==> src/rtl/uart_tx_feeder.sv <==
// uart_tx_feeder: byte FIFO that drains into a UART transmitter, paced by Tx_BUSY
module uart_tx_feeder #(
  parameter int DEPTH       = 8,
  parameter int ADDR_W      = 3,
  parameter int ACK_TIMEOUT = 16
) (
  input  logic              clk,
  input  logic              reset,
  input  logic [7:0]        wr_data,
  input  logic              wr_en,
  output logic              full,
  output logic              empty,
  output logic [ADDR_W:0]   count,
  output logic              overflow,
  output logic              ack_err,
  output logic [7:0]        Tx_DATA,
  output logic              Tx_WR,
  input  logic              Tx_BUSY
);
  localparam int TW = $clog2(ACK_TIMEOUT + 1);
  typedef enum logic [1:0] {IDLE, LOAD, WAIT_BUSY, WAIT_DONE} state_t;
  state_t            state_q, state_d;
  logic [7:0]        mem_q [DEPTH];
  logic [ADDR_W-1:0] wr_ptr_q, wr_ptr_d, rd_ptr_q, rd_ptr_d;
  logic [ADDR_W:0]   count_q, count_d;
  logic [TW-1:0]     tmo_q, tmo_d;
  logic [7:0]        tx_data_q, tx_data_d;
  logic              tx_wr_q, tx_wr_d, overflow_q, overflow_d, ack_err_q, ack_err_d;
  logic              push, pop;
  assign full     = count_q == (ADDR_W+1)'(DEPTH);
  assign empty    = count_q == '0;
  assign count    = count_q;
  assign overflow = overflow_q;
  assign ack_err  = ack_err_q;
  assign Tx_DATA  = tx_data_q;
  assign Tx_WR    = tx_wr_q;
  assign push     = wr_en && !full;
  // pop is decided from registered count, so a byte pushed this cycle is never bypassed
  assign pop      = state_q == IDLE && !empty && !Tx_BUSY;
  always_comb begin
    wr_ptr_d   = wr_ptr_q + ADDR_W'(push);
    rd_ptr_d   = rd_ptr_q + ADDR_W'(pop);
    count_d    = count_q + (ADDR_W+1)'(push) - (ADDR_W+1)'(pop);
    overflow_d = overflow_q | (wr_en & full);
    state_d    = state_q;
    tmo_d      = tmo_q;
    tx_data_d  = tx_data_q;
    tx_wr_d    = 1'b0;
    ack_err_d  = ack_err_q;
    case (state_q)
      IDLE: if (pop) begin
        state_d   = LOAD;
        tx_data_d = mem_q[rd_ptr_q];
        tx_wr_d   = 1'b1;
      end
      LOAD: begin
        state_d = WAIT_BUSY;
        tmo_d   = '0;
      end
      WAIT_BUSY: if (Tx_BUSY) state_d = WAIT_DONE;
      else begin
        tmo_d = tmo_q + 1'b1;
        if (tmo_d == TW'(ACK_TIMEOUT)) begin
          ack_err_d = 1'b1;
          state_d   = IDLE;
        end
      end
      WAIT_DONE: if (!Tx_BUSY) state_d = IDLE;
    endcase
  end
  always_ff @(posedge clk or posedge reset) begin
    if (reset) begin
      state_q    <= IDLE;
      wr_ptr_q   <= '0;
      rd_ptr_q   <= '0;
      count_q    <= '0;
      tmo_q      <= '0;
      tx_data_q  <= 8'h00;
      tx_wr_q    <= 1'b0;
      overflow_q <= 1'b0;
      ack_err_q  <= 1'b0;
    end else begin
      state_q    <= state_d;
      wr_ptr_q   <= wr_ptr_d;
      rd_ptr_q   <= rd_ptr_d;
      count_q    <= count_d;
      tmo_q      <= tmo_d;
      tx_data_q  <= tx_data_d;
      tx_wr_q    <= tx_wr_d;
      overflow_q <= overflow_d;
      ack_err_q  <= ack_err_d;
    end
  end
  always_ff @(posedge clk) begin
    if (push) mem_q[wr_ptr_q] <= wr_data;
  end
endmodule

==> config.mk <==
export PLATFORM = asap7
export DESIGN_NAME = uart_tx_feeder
export DESIGN_NICKNAME = d
export VERILOG_FILES = /design/src/rtl/uart_tx_feeder.sv
export SDC_FILE = /design/constraint.sdc
export NUM_CORES = 1
export LEC_CHECK = 0
export BUFFER_PORTS_ARGS = -buffer_cell BUFx2_ASAP7_75t_R
export CAP_MARGIN = 20
export CORE_MARGIN = 1
export CORE_UTILIZATION = 61
export CORNER = WC
export DETAILED_ROUTE_END_ITERATION = 16
export GPL_ROUTABILITY_DRIVEN = 0
export GPL_TIMING_DRIVEN = 0
export PLACE_DENSITY = 0.78
export SLEW_MARGIN = 25
export SYNTH_ARGS = -nofsm -noshare
export SYNTH_HDL_FRONTEND = slang
export SYNTH_SLANG_ARGS = --single-unit
==> constraint.sdc <==
# times in ps, capacitances in fF
create_clock -name clk -period 670 [get_ports clk]
set_input_delay 67 -clock clk [delete_from_list [all_inputs] [get_ports clk]]
set_output_delay 67 -clock clk [all_outputs]
set_load 5 [all_outputs]
== Yosys cells after proc, flatten, opt, wreduce, memory -nomap -nowiden ==
Memories as Yosys holds them, arrays and structs flattened. A register that Yosys moved wholly into a read port is not among the register bits.
Index checks and enable logic that the tools add are counted.
Cells by class
  add/subtract/negate cells: 5
  multipliers: 0
  div/mod/pow operators: 0
  magnitude comparators: 0
  eq/ne operators: 9
  shifts and indexed selects: 0
  mux-type cells: 11
  bitwise logic cells: 3
  reductions and logical operators: 13
Operator list (number)
  $pmux 5 s2: 1
  $mux 2: 4
  $pmux 2 s4: 1
  $add 3x1->3: 2
  $ne 2x2->1 const B: 3
  $reduce_and 3->1: 2
  $add 5x1->5 const B: 1
  $eq 5x5->1 const B: 1
  $mux 5: 1
  $add 4x1->4: 1
  $eq 2x2->1 const B: 2
  $eq 4x4->1 const B: 1
  $logic_not 4->1: 1
  $mux 1: 4
  $reduce_and 2->1: 2
  $sub 4x1->4: 1
  $logic_and 1x1->1: 3
  $logic_not 1->1: 3
  $ne 3x3->1 const B: 1
  $eq 2x1->1 const B: 1
  $logic_not 2->1: 1
  $reduce_bool 2->1: 1
  $and 1x1->1: 1
  $not 1->1: 1
  $or 1x1->1: 1
Storage, ports and cells
  register bits after elaboration: 20
  bits in latches: 0
  RAM bits: 64
  memory bits (read-only): 0
  input port bits: 12
  output and inout bits: 17
  word-level logic and storage cells: 50
  memories: 1
Memories
  mem_q: depth 8, bits a word 8, rd ports 1, clocked after memory_dff 1, wr ports 1, line 23  | logic [7:0] mem_q [DEPTH];

== Depth between registers and ports, before layout ==
Gate-level depths: netlist of run 1.
  word-level depth: 6
  mapped depth: 9
  depth with buffers taken out: 7

== Worst setup path after synthesis of run 1 ==
Ideal clock, no wire load.
  path type: register to register
  start: register count_q[0], in the netlist count[0]
  end: register count_q[2], in the netlist count[2]
  library setup time: 35.1 ps
  arrival: 487.9 ps
  data required time: 634.9 ps
  setup slack: 147.0 ps
  stages on the path, launching flop included: 9
  buffers on the path: 2
  period minus slack after synthesis: 523.0 ps
  cell sequence: DFFASRHQNx1 AND4x2 OR3x1 BUFx6f BUFx4f NOR2x1 FAx1 XNOR2x2 XNOR2x2
Between the ends
  cells in the longest elaborated chain, start to end: 5
  elaborated cells on any way between the ends: 9
  those cells by class: 2 x add/sub; 1 x eq/ne; 6 x reduce/logical
Ends and longest elaborated chain
  start, declared: line 25  | logic [ADDR_W:0] count_q, count_d;
  start signal, assigned: line 86  | count_q <= count_d;
  $logic_not 4->1: line 31  | assign empty = count_q == '0;
  named net empty: line 12  | output logic empty,
  $logic_not 1->1: line 39  | assign pop = state_q == IDLE && !empty && !Tx_BUSY;
  $logic_and 1x1->1 (2 in series): line 39
  $sub 4x1->4: line 43  | count_d = count_q + (ADDR_W+1)'(push) - (ADDR_W+1)'(pop);
  named net count_d[2]: line 25
The timed path passes the listed nets, and every way through them passes these cells.
A chain may end at the register's enable or synchronous reset.

== Final worst setup path of run 1 ==
  start: register count_q[0], in the netlist count[0]
  end: register count_q[2], in the netlist count[2]
Between the ends
  cells in the longest elaborated chain, start to end: 5
  elaborated cells on any way between the ends: 9
  those cells by class: 2 x add/sub; 1 x eq/ne; 6 x reduce/logical
Ends and longest elaborated chain (line)
  $eq 4x4->1 or $logic_not 4->1 (tied branches): 30, 31
  $logic_not 1->1, on equally long branches: 37, 39
  $logic_and 1x1->1, on equally long branches: 37, 39
  $add 4x1->4 or $logic_and 1x1->1 (tied branches): 43, 39
  $sub 4x1->4 (*): 43
  named net count_d[2]: 25
The timed path passes the listed nets; every way through them passes the cells marked *.

==> results of run 1 <==
## critical path, delay by kind of cell, from the launching register on
kind	cells	cell delay (ps)
adders and majority gates	1	42
and+or+nand+nor	3	136
buffers and inverters	2	75
DFF	1	140
xor gates and xnor gates	2	107
## registers in the layout, indices dropped and copies added (netlist names)
register  count
Tx_WR         1
overflow      1
rd_ptr_q      3
ack_err       1
wr_ptr_q      3
mem_q        64
state_q       2
Tx_DATA       8
tmo_q         5
count         4
## per-stage QoR
step / cell area [sq um] / hold WS [ps] / worst slack (ps) / utilization, % / power, mW
floorplan: 66.34 / 76.87 / 147.0 / - / 0.5558
global placement: 70.54 / 96.21 / 155.0 / 68.82 / 0.6028
detailed placement: 70.76 / 94.57 / 152.5 / 69.03 / 0.6072
global route: 73.26 / 0.9551 / 124.4 / 71.48 / 0.7032
CTS: 72.83 / 0.1648 / 138.7 / 71.05 / 0.6778
finish: 73.26 / 10.31 / 141.3 / 71.48 / 0.6789
## routing by layer
| layer | GRT usage, % | wire length [microns] | up-vias |
|---|---|---|---|
| M7 | 0 | 0 | - |
| M4 | 2.116 | 117 | 25 |
| M5 | 2.898 | 24 | 0 |
| M2 | 25.14 | 484 | 2418 |
| M6 | 0 | 0 | 0 |
| M1 | - | - | 1773 |
| M3 | 19.97 | 589 | 228 |
## area by class of cell
type                       instances  area [sq um]  area share [%]
tap                               74         2.158           2.945
clock inverter                     2        0.1458          0.1990
buffer                            29         2.770           3.781
inverter                          85         3.762           5.134
sequential                        92         29.28           39.96
tie                               28         1.225           1.672
multi-input combinational        297         29.32           40.02
clock buffer                      14         1.560           2.129
timing repair buffer              40         3.047           4.159
## cells in the final DEF, fill, tap and decap left out, drive strengths merged, types with 15 or more instances in the layout
cell | synthesis | final
AO21 | 90 | 90
NOR2 | 15 | 15
BUF | 29 | 83
DFFASRHQN | 28 | 28
DFFHQN | 64 | 64
OA21 | 18 | 18
TIEHI | 1 | 28
AND3 | 60 | 60
INV | 85 | 87
NAND2 | 51 | 51
OA211 | 19 | 19
## power groups by stage
stage          Combinational (mW)  Sequential (mW)  Clock (mW)
3_5_place_dp                0.334            0.273           0
3_3_place_gp                0.330            0.272           0
2_1_floorplan               0.287            0.269           0
6_report                    0.338            0.267      0.0739
4_1_cts                     0.336            0.268      0.0742
5_1_grt                     0.353            0.272      0.0785
## final timing paths
| path | start | endpoint | slack, ps | cells past startpoint |
|---|---|---|---|---|
| min reg2reg | mem_q[7][5]$_DFFE_PP_ | mem_q[7][5]$_DFFE_PP_ | 96 | 2 |
| max in group asynchronous | reset | wr_ptr_q[1]$_DFF_PP0_ | 549 | 5 |
| max reg2reg | count[0]$_DFF_PP0_ | count[2]$_DFF_PP0_ | 141 | 8 |
| min in group asynchronous | reset | rd_ptr_q[1]$_DFF_PP0_ | 18 | 4 |
| max | count[0]$_DFF_PP0_ | count[2]$_DFF_PP0_ | 141 | 8 |
| min | wr_data[2] | mem_q[0][2]$_DFFE_PP_ | 10 | 2 |
## logic make-up (layout without fill, tap and decap cells)
logic type	after synthesis	after routing	synth area share [%]
AOI/OAI and AO/OA	141	141	22.09
xor gates and xnor gates	9	9	2.282
adders and majority gates	1	1	0.3133
buffers and inverters	114	170	10.00
DFF	92	92	44.93
other	1	28	0.06713
and+or+nand+nor	146	146	20.32
## what timing repair did
action                                 4_1_cts  5_1_grt
setup endpoints to repair                    0        0
hold buffers                                 5        6
endpoints found under the hold margin       15        6
==> flow_summary.yaml, run 1 <==
status:
  status: "finished, final reports clean"
grt:
  grt_first_pass_wirelength_microns: 1968
  grt.total_usage_pct: 10.22
  first_global_vias: 4021
  grt_overflow_total: 0
  grt_max_degree: 17
final_layout:
  finalNetCount: 595
  final_cells: 661
  drive_gt1_share_pct: 25.72
  area_delta_synth_final_pct: 12.44
  fillCellCount: 553
  antenna_cells: 0
pwr:
  p_comb_share_pct: 49.7
  internal_power_mw: 0.4241
  powerDensity_mw_per_mm2: 9266
  p_sw_mw: 0.2540
  p_leak_nw: 760.9
  power_frac_clock_pct: 10.9
  ir_drop_mv: 3.888
  p_sw_share_pct: 37.41
  power_frac_seq_pct: 39.4
place:
  placedCellCount: 634
  port_buffers: 28
  dp_hpwl_microns: 864.4
worst_setup_path:
  max_stage_delay_ps: 140
  slowest_stage: "DFFASRHQNx1"
  worstPathArrival_ps: 607
  worstSetupStartpointType: "register"
  path_max_fanout: 10
  path_class: "register to register"
  path_cells: "AND4x2 -> OR3x1 -> BUFx6f -> BUFx4f -> NOR2x1 -> FAx1 -> XNOR2x2 -> XNOR2x2"
  critPathCaptureType: "register"
  crit_top_cell: "XNOR2x2"
  required_ps: 749
synthesis:
  synth_ff_type: "DFFHQNx1"
  yosysSeqAreaShare_pct: 44.93
  ys_async_sr_fraction_pct: 30.43
  synthCells: 504
  synth-seq-cells: 92
  yosys-top-cells-area: "DFFHQNx1 29%, DFFASRHQNx1 16%, AO21x1 12%"
  syn_avg_cell_area_sq_um: 0.1293
  synth_cell_type_count: 32
  synth_top_cell_by_area: "DFFHQNx1"
  synth_area_sq_um: 65.16
  synth_common_cells: "89 x AO21x1, 83 x INVx1, 64 x DFFHQNx1"
  synth_top_area_share_pct: 28.64
  ys_warn_count: 1
  synth.most_common_cell: "AO21x1"
route:
  viasPerCell: 6.723
  avgRoutedWirePerCell_microns: 1.838
  drc: 0
  ant_nets: 0
  vias: 4444
  drt-total-wl_microns: 1215
  drt_first_pass_iters: 4
  drt_iter0_drc: 82
sta:
  rsz0062_at_grt: "false"
  setup-violations-final: 0
  finalMaxSlewViolations: 0
  tightest_slew_ps: 114.8
  finalHoldViolCount: 0
  finalCritPeriodShare_pct: 78.91
  setup_tns_ps: 0
  layout_min_cycle_time_ps: 528.7
  fin_skew_ps: 11.28
  max_freq_ghz: 1.891
  relSlewSlack_pct: 64.12
clock_tree:
  postCtsSetupRepairBufs: 0
  clk_pin_slew_ps: 68
  cts_buffers: 9
  root_buffer: "BUFx2"
  cts.sinks: 92
  cts_tree: "built"
  ctsResizeCount: 0
  htreeDepth: 3
  clockBufferDepth: 2
  clkLatencyLatePin_ps: 104
floorplanning:
  initial_core_util_pct: 63.57
  coreArea_sq_um: 102.5
  rows: 37
  pin_count: 29
  die_h_microns: 12.34
  die-area_sq_um: 152.2
  die_w_microns: 12.34
job:
  maxCapViolCount: 0
min_path:
  hold_class: "input port to register"
(Power assumes the default switching activity.)
==> run 2, diff against run 1 <==
--- a/config.mk
+++ b/config.mk
@@ -5,15 +5,16 @@
 export SDC_FILE = /design/constraint.sdc
 export NUM_CORES = 1
 export LEC_CHECK = 0
+export ABC_AREA = 1
 export BUFFER_PORTS_ARGS = -buffer_cell BUFx2_ASAP7_75t_R
 export CAP_MARGIN = 20
 export CORE_MARGIN = 1
-export CORE_UTILIZATION = 61
+export CORE_UTILIZATION = 55
 export CORNER = WC
 export DETAILED_ROUTE_END_ITERATION = 16
 export GPL_ROUTABILITY_DRIVEN = 0
 export GPL_TIMING_DRIVEN = 0
-export PLACE_DENSITY = 0.78
+export PLACE_DENSITY = 0.74
 export SLEW_MARGIN = 25
 export SYNTH_ARGS = -nofsm -noshare
 export SYNTH_HDL_FRONTEND = slang
==> constraint.sdc (replaced) <==
# times in ps, capacitances in fF
create_clock -name clk -period 483 [get_ports clk]
set_input_delay 48.3 -clock clk [delete_from_list [all_inputs] [get_ports clk]]
set_output_delay 48.3 -clock clk [all_outputs]
set_load 5 [all_outputs]
==> run 2 against run 1 <==
Against the previous run:
- flip-flop and latch count stayed put
- sequential power grew 49%
- worst setup slack worse by 120 ps
- utilization fell by 7.7 points
- design area increased by 4.0%
- first-iteration DRC count shrank 55%
- synthesized cell count decreased by 4.2%
==> flow_summary.yaml, run 2 <==
floorplanning:
  initial_core_util_pct: 56.94
  coreArea_sq_um: 119.6
  die_h_microns: 13.13
  rows: 40
  die_w_microns: 13.13
  pin_count: 29
  die-area_sq_um: 172.3
clock_tree:
  clk_pin_slew_ps: 40
  root_buffer: "BUFx4"
  clockBufferDepth: 2
  cts.sinks: 92
  htreeDepth: 3
  cts_buffers: 9
  clkLatencyLatePin_ps: 93
  cts_tree: "built"
synthesis:
  synth_cell_type_count: 29
  synth_top_area_share_pct: 27.41
  ys_async_sr_fraction_pct: 30.43
  yosys-top-cells-area: "DFFHQNx1 27%, OAI21x1 16%, DFFASRHQNx1 16%"
  synth_ff_type: "DFFHQNx1"
  synthCells: 483
  ys_warn_count: 1
  yosysSeqAreaShare_pct: 43.01
  syn_avg_cell_area_sq_um: 0.1409
  synth_common_cells: "94 x OAI21x1, 85 x NAND2x1, 64 x DFFHQNx1"
  synth_area_sq_um: 68.07
  synth_top_cell_by_area: "DFFHQNx1"
  synth-seq-cells: 92
  synth.most_common_cell: "OAI21x1"
sta:
  setup-violations-final: 0
  hold_ws_ps: 8.845
  final.setup.worst_slack_ps: 17.23
  setup_tns_ps: 0
  tightest_slew_ps: 177.0
  finalMaxSlewViolations: 0
  layout_min_cycle_time_ps: 465.8
  relSlewSlack_pct: 44.68
  max_freq_ghz: 2.147
  fin_skew_ps: 6.074
  finalHoldViolCount: 0
  rsz0062_at_grt: "true"
  finalCritPeriodShare_pct: 96.43
worst_setup_path:
  worstPathArrival_ps: 555
  path_max_fanout: 10
  critPathCaptureType: "register"
  required_ps: 572
  worstSetupStartpointType: "register"
  path_class: "register to register"
pwr:
  power_mw: 0.9789
  ir_drop_mv: 5.848
  p_leak_nw: 817.2
  powerDensity_mw_per_mm2: 12850
route:
  drt_first_pass_iters: 2
  ant_nets: 0
  drc: 0
  drt-total-wl_microns: 1213
  vias: 4195
  drt_iter0_drc: 37
  viasPerCell: 6.534
  avgRoutedWirePerCell_microns: 1.889
grt:
  grt_first_pass_wirelength_microns: 1960
  first_global_vias: 4040
  grt.total_usage_pct: 8.820
  grt_max_degree: 14
  grt_overflow_total: 0
final_layout:
  largest_register_ffs: 64
  fin_util_pct: 63.73
  finalNetCount: 570
  layout_commonest_cell: "OAI21x1"
  mostFrequentLayoutCells: "94 x OAI21x1, 85 x NAND2x1, 64 x DFFHQNx1, 49 x BUFx2, 46 x AO21x1"
  area_delta_synth_final_pct: 11.93
  drive_gt1_share_pct: 26.33
  antenna_cells: 0
  regMostFlops: "mem_q"
place:
  port_buffers: 20
  dp_hpwl_microns: 922.9
  pre_cts_ws_ps: -3.624
min_path:
  hold_class: "input port to async pin"
status:
  status: "finished, final reports clean"
job:
  maxCapViolCount: 0
==> run 2: cell count changes in the layout (fill, tap and decap cells not counted), moves of 9 or more <==
| cell | previous run | this run |
|---|---|---|
| OA211x2 | 19 | 0 |
| OAI21x1 | 2 | 94 |
| INVx1 | 82 | 31 |
| BUFx2 | 62 | 49 |
| AOI21x1 | 1 | 10 |
| NAND2x1 | 51 | 85 |
| XOR2x2 | 0 | 9 |
| BUFx4 | 0 | 9 |
| NOR2x2 | 0 | 10 |
| AO21x1 | 89 | 46 |
| AND2x2 | 8 | 27 |
| AND3x1 | 60 | 6 |
==> run 2: worst paths after layout <==
| check | start | endpoint | slack [ps] | depth (start not counted) |
|---|---|---|---|---|
| setup / recovery | count[3]$_DFF_PP0_ | mem_q[4][6]$_DFFE_PP_ | 17 | 9 |
| hold / removal | reset | state_q[0]$_DFFE_PP0P_ | 9 | 4 |
| setup reg to reg | count[3]$_DFF_PP0_ | mem_q[4][6]$_DFFE_PP_ | 17 | 9 |
| hold reg to reg | mem_q[5][6]$_DFFE_PP_ | mem_q[5][6]$_DFFE_PP_ | 75 | 1 |
| max in group asynchronous | reset | count[3]$_DFF_PP0_ | 363 | 6 |
| min in group clk | wr_en | overflow$_DFF_PP0_ | 11 | 3 |
==> run 2: through the flow <==
step / instances / instance area, sq um
after floorplan: 510 / 69.26
after global placement: 610 / 73.05
after detailed placement: 612 / 73.35
after CTS: 636 / 75.66
after global routing: 642 / 76.20
final: 642 / 76.20
==> run 2: kinds of logic (layout without fill, tap and decap cells) <==
| logic type | Yosys count | after routing | synth area share (%) |
|---|---|---|---|
| compound gates | 161 | 161 | 25.42 |
| xor+xnor | 10 | 10 | 2.356 |
| fa+ha+maj | 1 | 1 | 0.2999 |
| buf+inv | 64 | 116 | 7.325 |
| flops | 92 | 92 | 43.01 |
| other cells | 1 | 28 | 0.06425 |
| simple gates | 154 | 154 | 21.52 |
==> run 2: repair_timing <==
item,in CTS,in global routing
endpoints found under the hold margin,40,0
endpoints found under the setup margin,44,66
hold buffers,6,0
pin swaps,0,2
resized for setup,0,1
setup buffers,2,6
==> run 2: critical path, cell delays in order (launching register included) <==
cell	delay (ps)
DFFASRHQNx1	128
INVx5	26
NAND2x2	18
OAI21x1	59
INVx4	30
NAND2x2	47
NOR2x2	57
BUFx12f	45
NAND2x1	22
OAI21x1	19
==> run 2: layout make-up <==
type / count / area (sq um)
timing repair buffer: 36 / 2.829
clock buffer: 16 / 1.706
inverter: 35 / 1.691
multi-input combinational: 326 / 33.83
fill: 678 / 43.36
tap: 80 / 2.333
tie: 28 / 1.225
sequential: 92 / 29.28
buffer: 29 / 3.310
==> run 2: metal layers <==
| metal | vias up | wire, microns | GRT usage, % | share of wire, % |
|---|---|---|---|---|
| M5 | 0 | 26 | 2.633 | 2.1 |
| M7 | - | 0 | 0 | 0 |
| M6 | 0 | 0 | 0 | 0 |
| M2 | 2364 | 472 | 19.20 | 39 |
| M1 | 1679 | - | - | - |
| M3 | 132 | 657 | 19.28 | 54 |
| M4 | 20 | 56 | 1.514 | 4.6 |
==> run 2: power by group <==
part | switching [mW] | internal (mW) | total [mW]
logic | 0.261 | 0.216 | 0.478
clock network | 0.0561 | 0.0465 | 0.103
registers | 0.0663 | 0.332 | 0.398
total | 0.384 | 0.594 | 0.979
==> run 3, diff against run 2 <==
--- a/config.mk
+++ b/config.mk
@@ -6,15 +6,16 @@
 export NUM_CORES = 1
 export LEC_CHECK = 0
 export ABC_AREA = 1
-export BUFFER_PORTS_ARGS = -buffer_cell BUFx2_ASAP7_75t_R
+export BUFFER_PORTS_ARGS = -buffer_cell BUFx3_ASAP7_75t_R
 export CAP_MARGIN = 20
 export CORE_MARGIN = 1
-export CORE_UTILIZATION = 55
+export CORE_UTILIZATION = 61
 export CORNER = WC
+export CTS_CLUSTER_DIAMETER = 8
 export DETAILED_ROUTE_END_ITERATION = 16
 export GPL_ROUTABILITY_DRIVEN = 0
 export GPL_TIMING_DRIVEN = 0
-export PLACE_DENSITY = 0.74
+export PLACE_DENSITY = 0.78
 export SLEW_MARGIN = 25
 export SYNTH_ARGS = -nofsm -noshare
 export SYNTH_HDL_FRONTEND = slang
==> constraint.sdc (replaced) <==
# times in ps, capacitances in fF
create_clock -name clk -period 490 [get_ports clk]
set_input_delay 49 -clock clk [delete_from_list [all_inputs] [get_ports clk]]
set_output_delay 49 -clock clk [all_outputs]
set_load 5 [all_outputs]
==> run 3 against run 2 <==
Against the previous run:
- clock-buffer cell count unchanged
- global-route usage up 1.0 points
- fmax down 2.2%
- via count up 2.8%
- utilization up 7.7 points
- register-to-register slack worse by 3 ps
==> flow_summary.yaml, run 3 (same netlist as run 2, synthesis figures left out) <==
status:
  status: "finished, final reports clean"
clock_tree:
  root_buffer: "BUFx2"
  cts_buffers: 9
  clkLatencyLatePin_ps: 103
  cts.sinks: 92
  clk_pin_slew_ps: 66
  htreeDepth: 3
  cts_tree: "built"
  clockBufferDepth: 2
final_layout:
  area_delta_synth_final_pct: 13.39
  antenna_cells: 0
  fillCellCount: 579
  final_cells: 649
  fin_util_pct: 71.44
  mostFrequentLayoutCells: "94 x OAI21x1, 85 x NAND2x1, 64 x DFFHQNx1, 52 x BUFx2, 46 x AO21x1"
  drive_gt1_share_pct: 27.92
  finalNetCount: 581
  layout_commonest_cell: "OAI21x1"
  largest_register_ffs: 64
  final_area_sq_um: 77.19
  regMostFlops: "mem_q"
floorplanning:
  pin_count: 29
  initial_core_util_pct: 63.01
  die_h_microns: 12.56
  rows: 38
  die-area_sq_um: 157.8
  die_w_microns: 12.56
  coreArea_sq_um: 108.0
pwr:
  powerDensity_mw_per_mm2: 12560
  ir_drop_mv: 5.672
  power_mw: 0.9693
  p_leak_nw: 839.2
worst_setup_path:
  reg2reg_to: "mem_q[4][6]$_DFFE_PP_"
  crit_path_end: "mem_q[4][6]$_DFFE_PP_"
  critPathCaptureType: "register"
  path_class: "register to register"
  r2r-start: "count[3]$_DFF_PP0_"
  reg2reg_slack_ps: 14
  worstPathArrival_ps: 555
  worstSetupStartpointType: "register"
  cp-startpoint: "count[3]$_DFF_PP0_"
  path_max_fanout: 10
  r2r_cells: 8
  required_ps: 568
sta:
  setup_tns_ps: 0
  finalHoldViolCount: 0
  layout_min_cycle_time_ps: 476.3
  rsz0062_at_grt: "true"
  finalMaxSlewViolations: 0
  max_freq_ghz: 2.100
  finalCritPeriodShare_pct: 97.20
  final.setup.worst_slack_ps: 13.73
  hold_ws_ps: 10.23
  relSlewSlack_pct: 44.09
  tightest_slew_ps: 178.9
  fin_skew_ps: 10.93
  setup-violations-final: 0
grt:
  grt_overflow_total: 0
  first_global_vias: 4153
  grt_max_degree: 15
  grt.total_usage_pct: 9.848
  grt_first_pass_wirelength_microns: 2020
route:
  drt_first_pass_iters: 3
  ant_nets: 0
  wl_m2_microns: 494
  m4_length_microns: 64
  wl_m3_microns: 626
  avgRoutedWirePerCell_microns: 1.872
  drt-total-wl_microns: 1215
  viasPerCell: 6.646
  drc: 0
  drt_iter0_drc: 75
  vias: 4313
place:
  port_buffers: 20
  placed_area_sq_um: 73.53
  placedCellCount: 608
  dp_hpwl_microns: 896.6
  pre_cts_ws_ps: 6.660
min_path:
  hold_class: "input port to register"
  min_path_cells: 4
job:
  maxCapViolCount: 0
run 3: how the worst min path moves through the flow:
stage                                      from               endpoint  slack, ps
after global routing                 wr_data[5]  mem_q[6][5]$_DFFE_PP_        0.8
final                                wr_data[7]  mem_q[2][7]$_DFFE_PP_         10
after CTS                            wr_data[6]  mem_q[7][6]$_DFFE_PP_          6
after floorplan                           wr_en     overflow$_DFF_PP0_         59
after detailed placement                  reset     overflow$_DFF_PP0_         62
after global placement    mem_q[7][5]$_DFFE_PP_  mem_q[7][5]$_DFFE_PP_         75
run 3: area by class of cell:
type | count | area [sq um] | area share [%]
Tap cell | 76 | 2.216 | 2.871
Clock buffer | 16 | 1.633 | 2.116
Tie cell | 28 | 1.225 | 1.587
Multi-Input combinational cell | 326 | 33.88 | 43.90
Timing Repair Buffer | 47 | 3.951 | 5.119
Inverter | 35 | 1.691 | 2.191
Buffer | 29 | 3.310 | 4.288
Sequential cell | 92 | 29.28 | 37.93
run 3: timing repair:
item                       4_1_cts  5_1_grt
hold endpoints to repair        55        2
pin swaps                        0        2
gates resized for setup          0        2
setup buffers                    1        9
setup endpoints to repair       12       43
hold buffers                    14        1
run 3: layer usage:
metal	global-route usage (%)	up-vias	share of wire, %
M7	0	-	0
M6	0	0	0
M5	2.952	0	2.4
M4	1.627	25	5.3
M3	20.23	166	52
M2	23.17	2421	41
M1	-	1701	-
run 3: report_power, final:
group / switching, mW / internal [mW]
Combinational: 0.259 / 0.221
Clock: 0.0549 / 0.0432
Sequential: 0.0639 / 0.327
run 3: worst max-delay path: stages, from the launching register on:
cell and delay [ps]:
DFFASRHQNx1 134, INVx5 26, NAND2x2 18, OAI21x1 65, INVx4 34, NAND2x2 50
NOR2x2 57, BUFx12f 45, OAI21x1 18
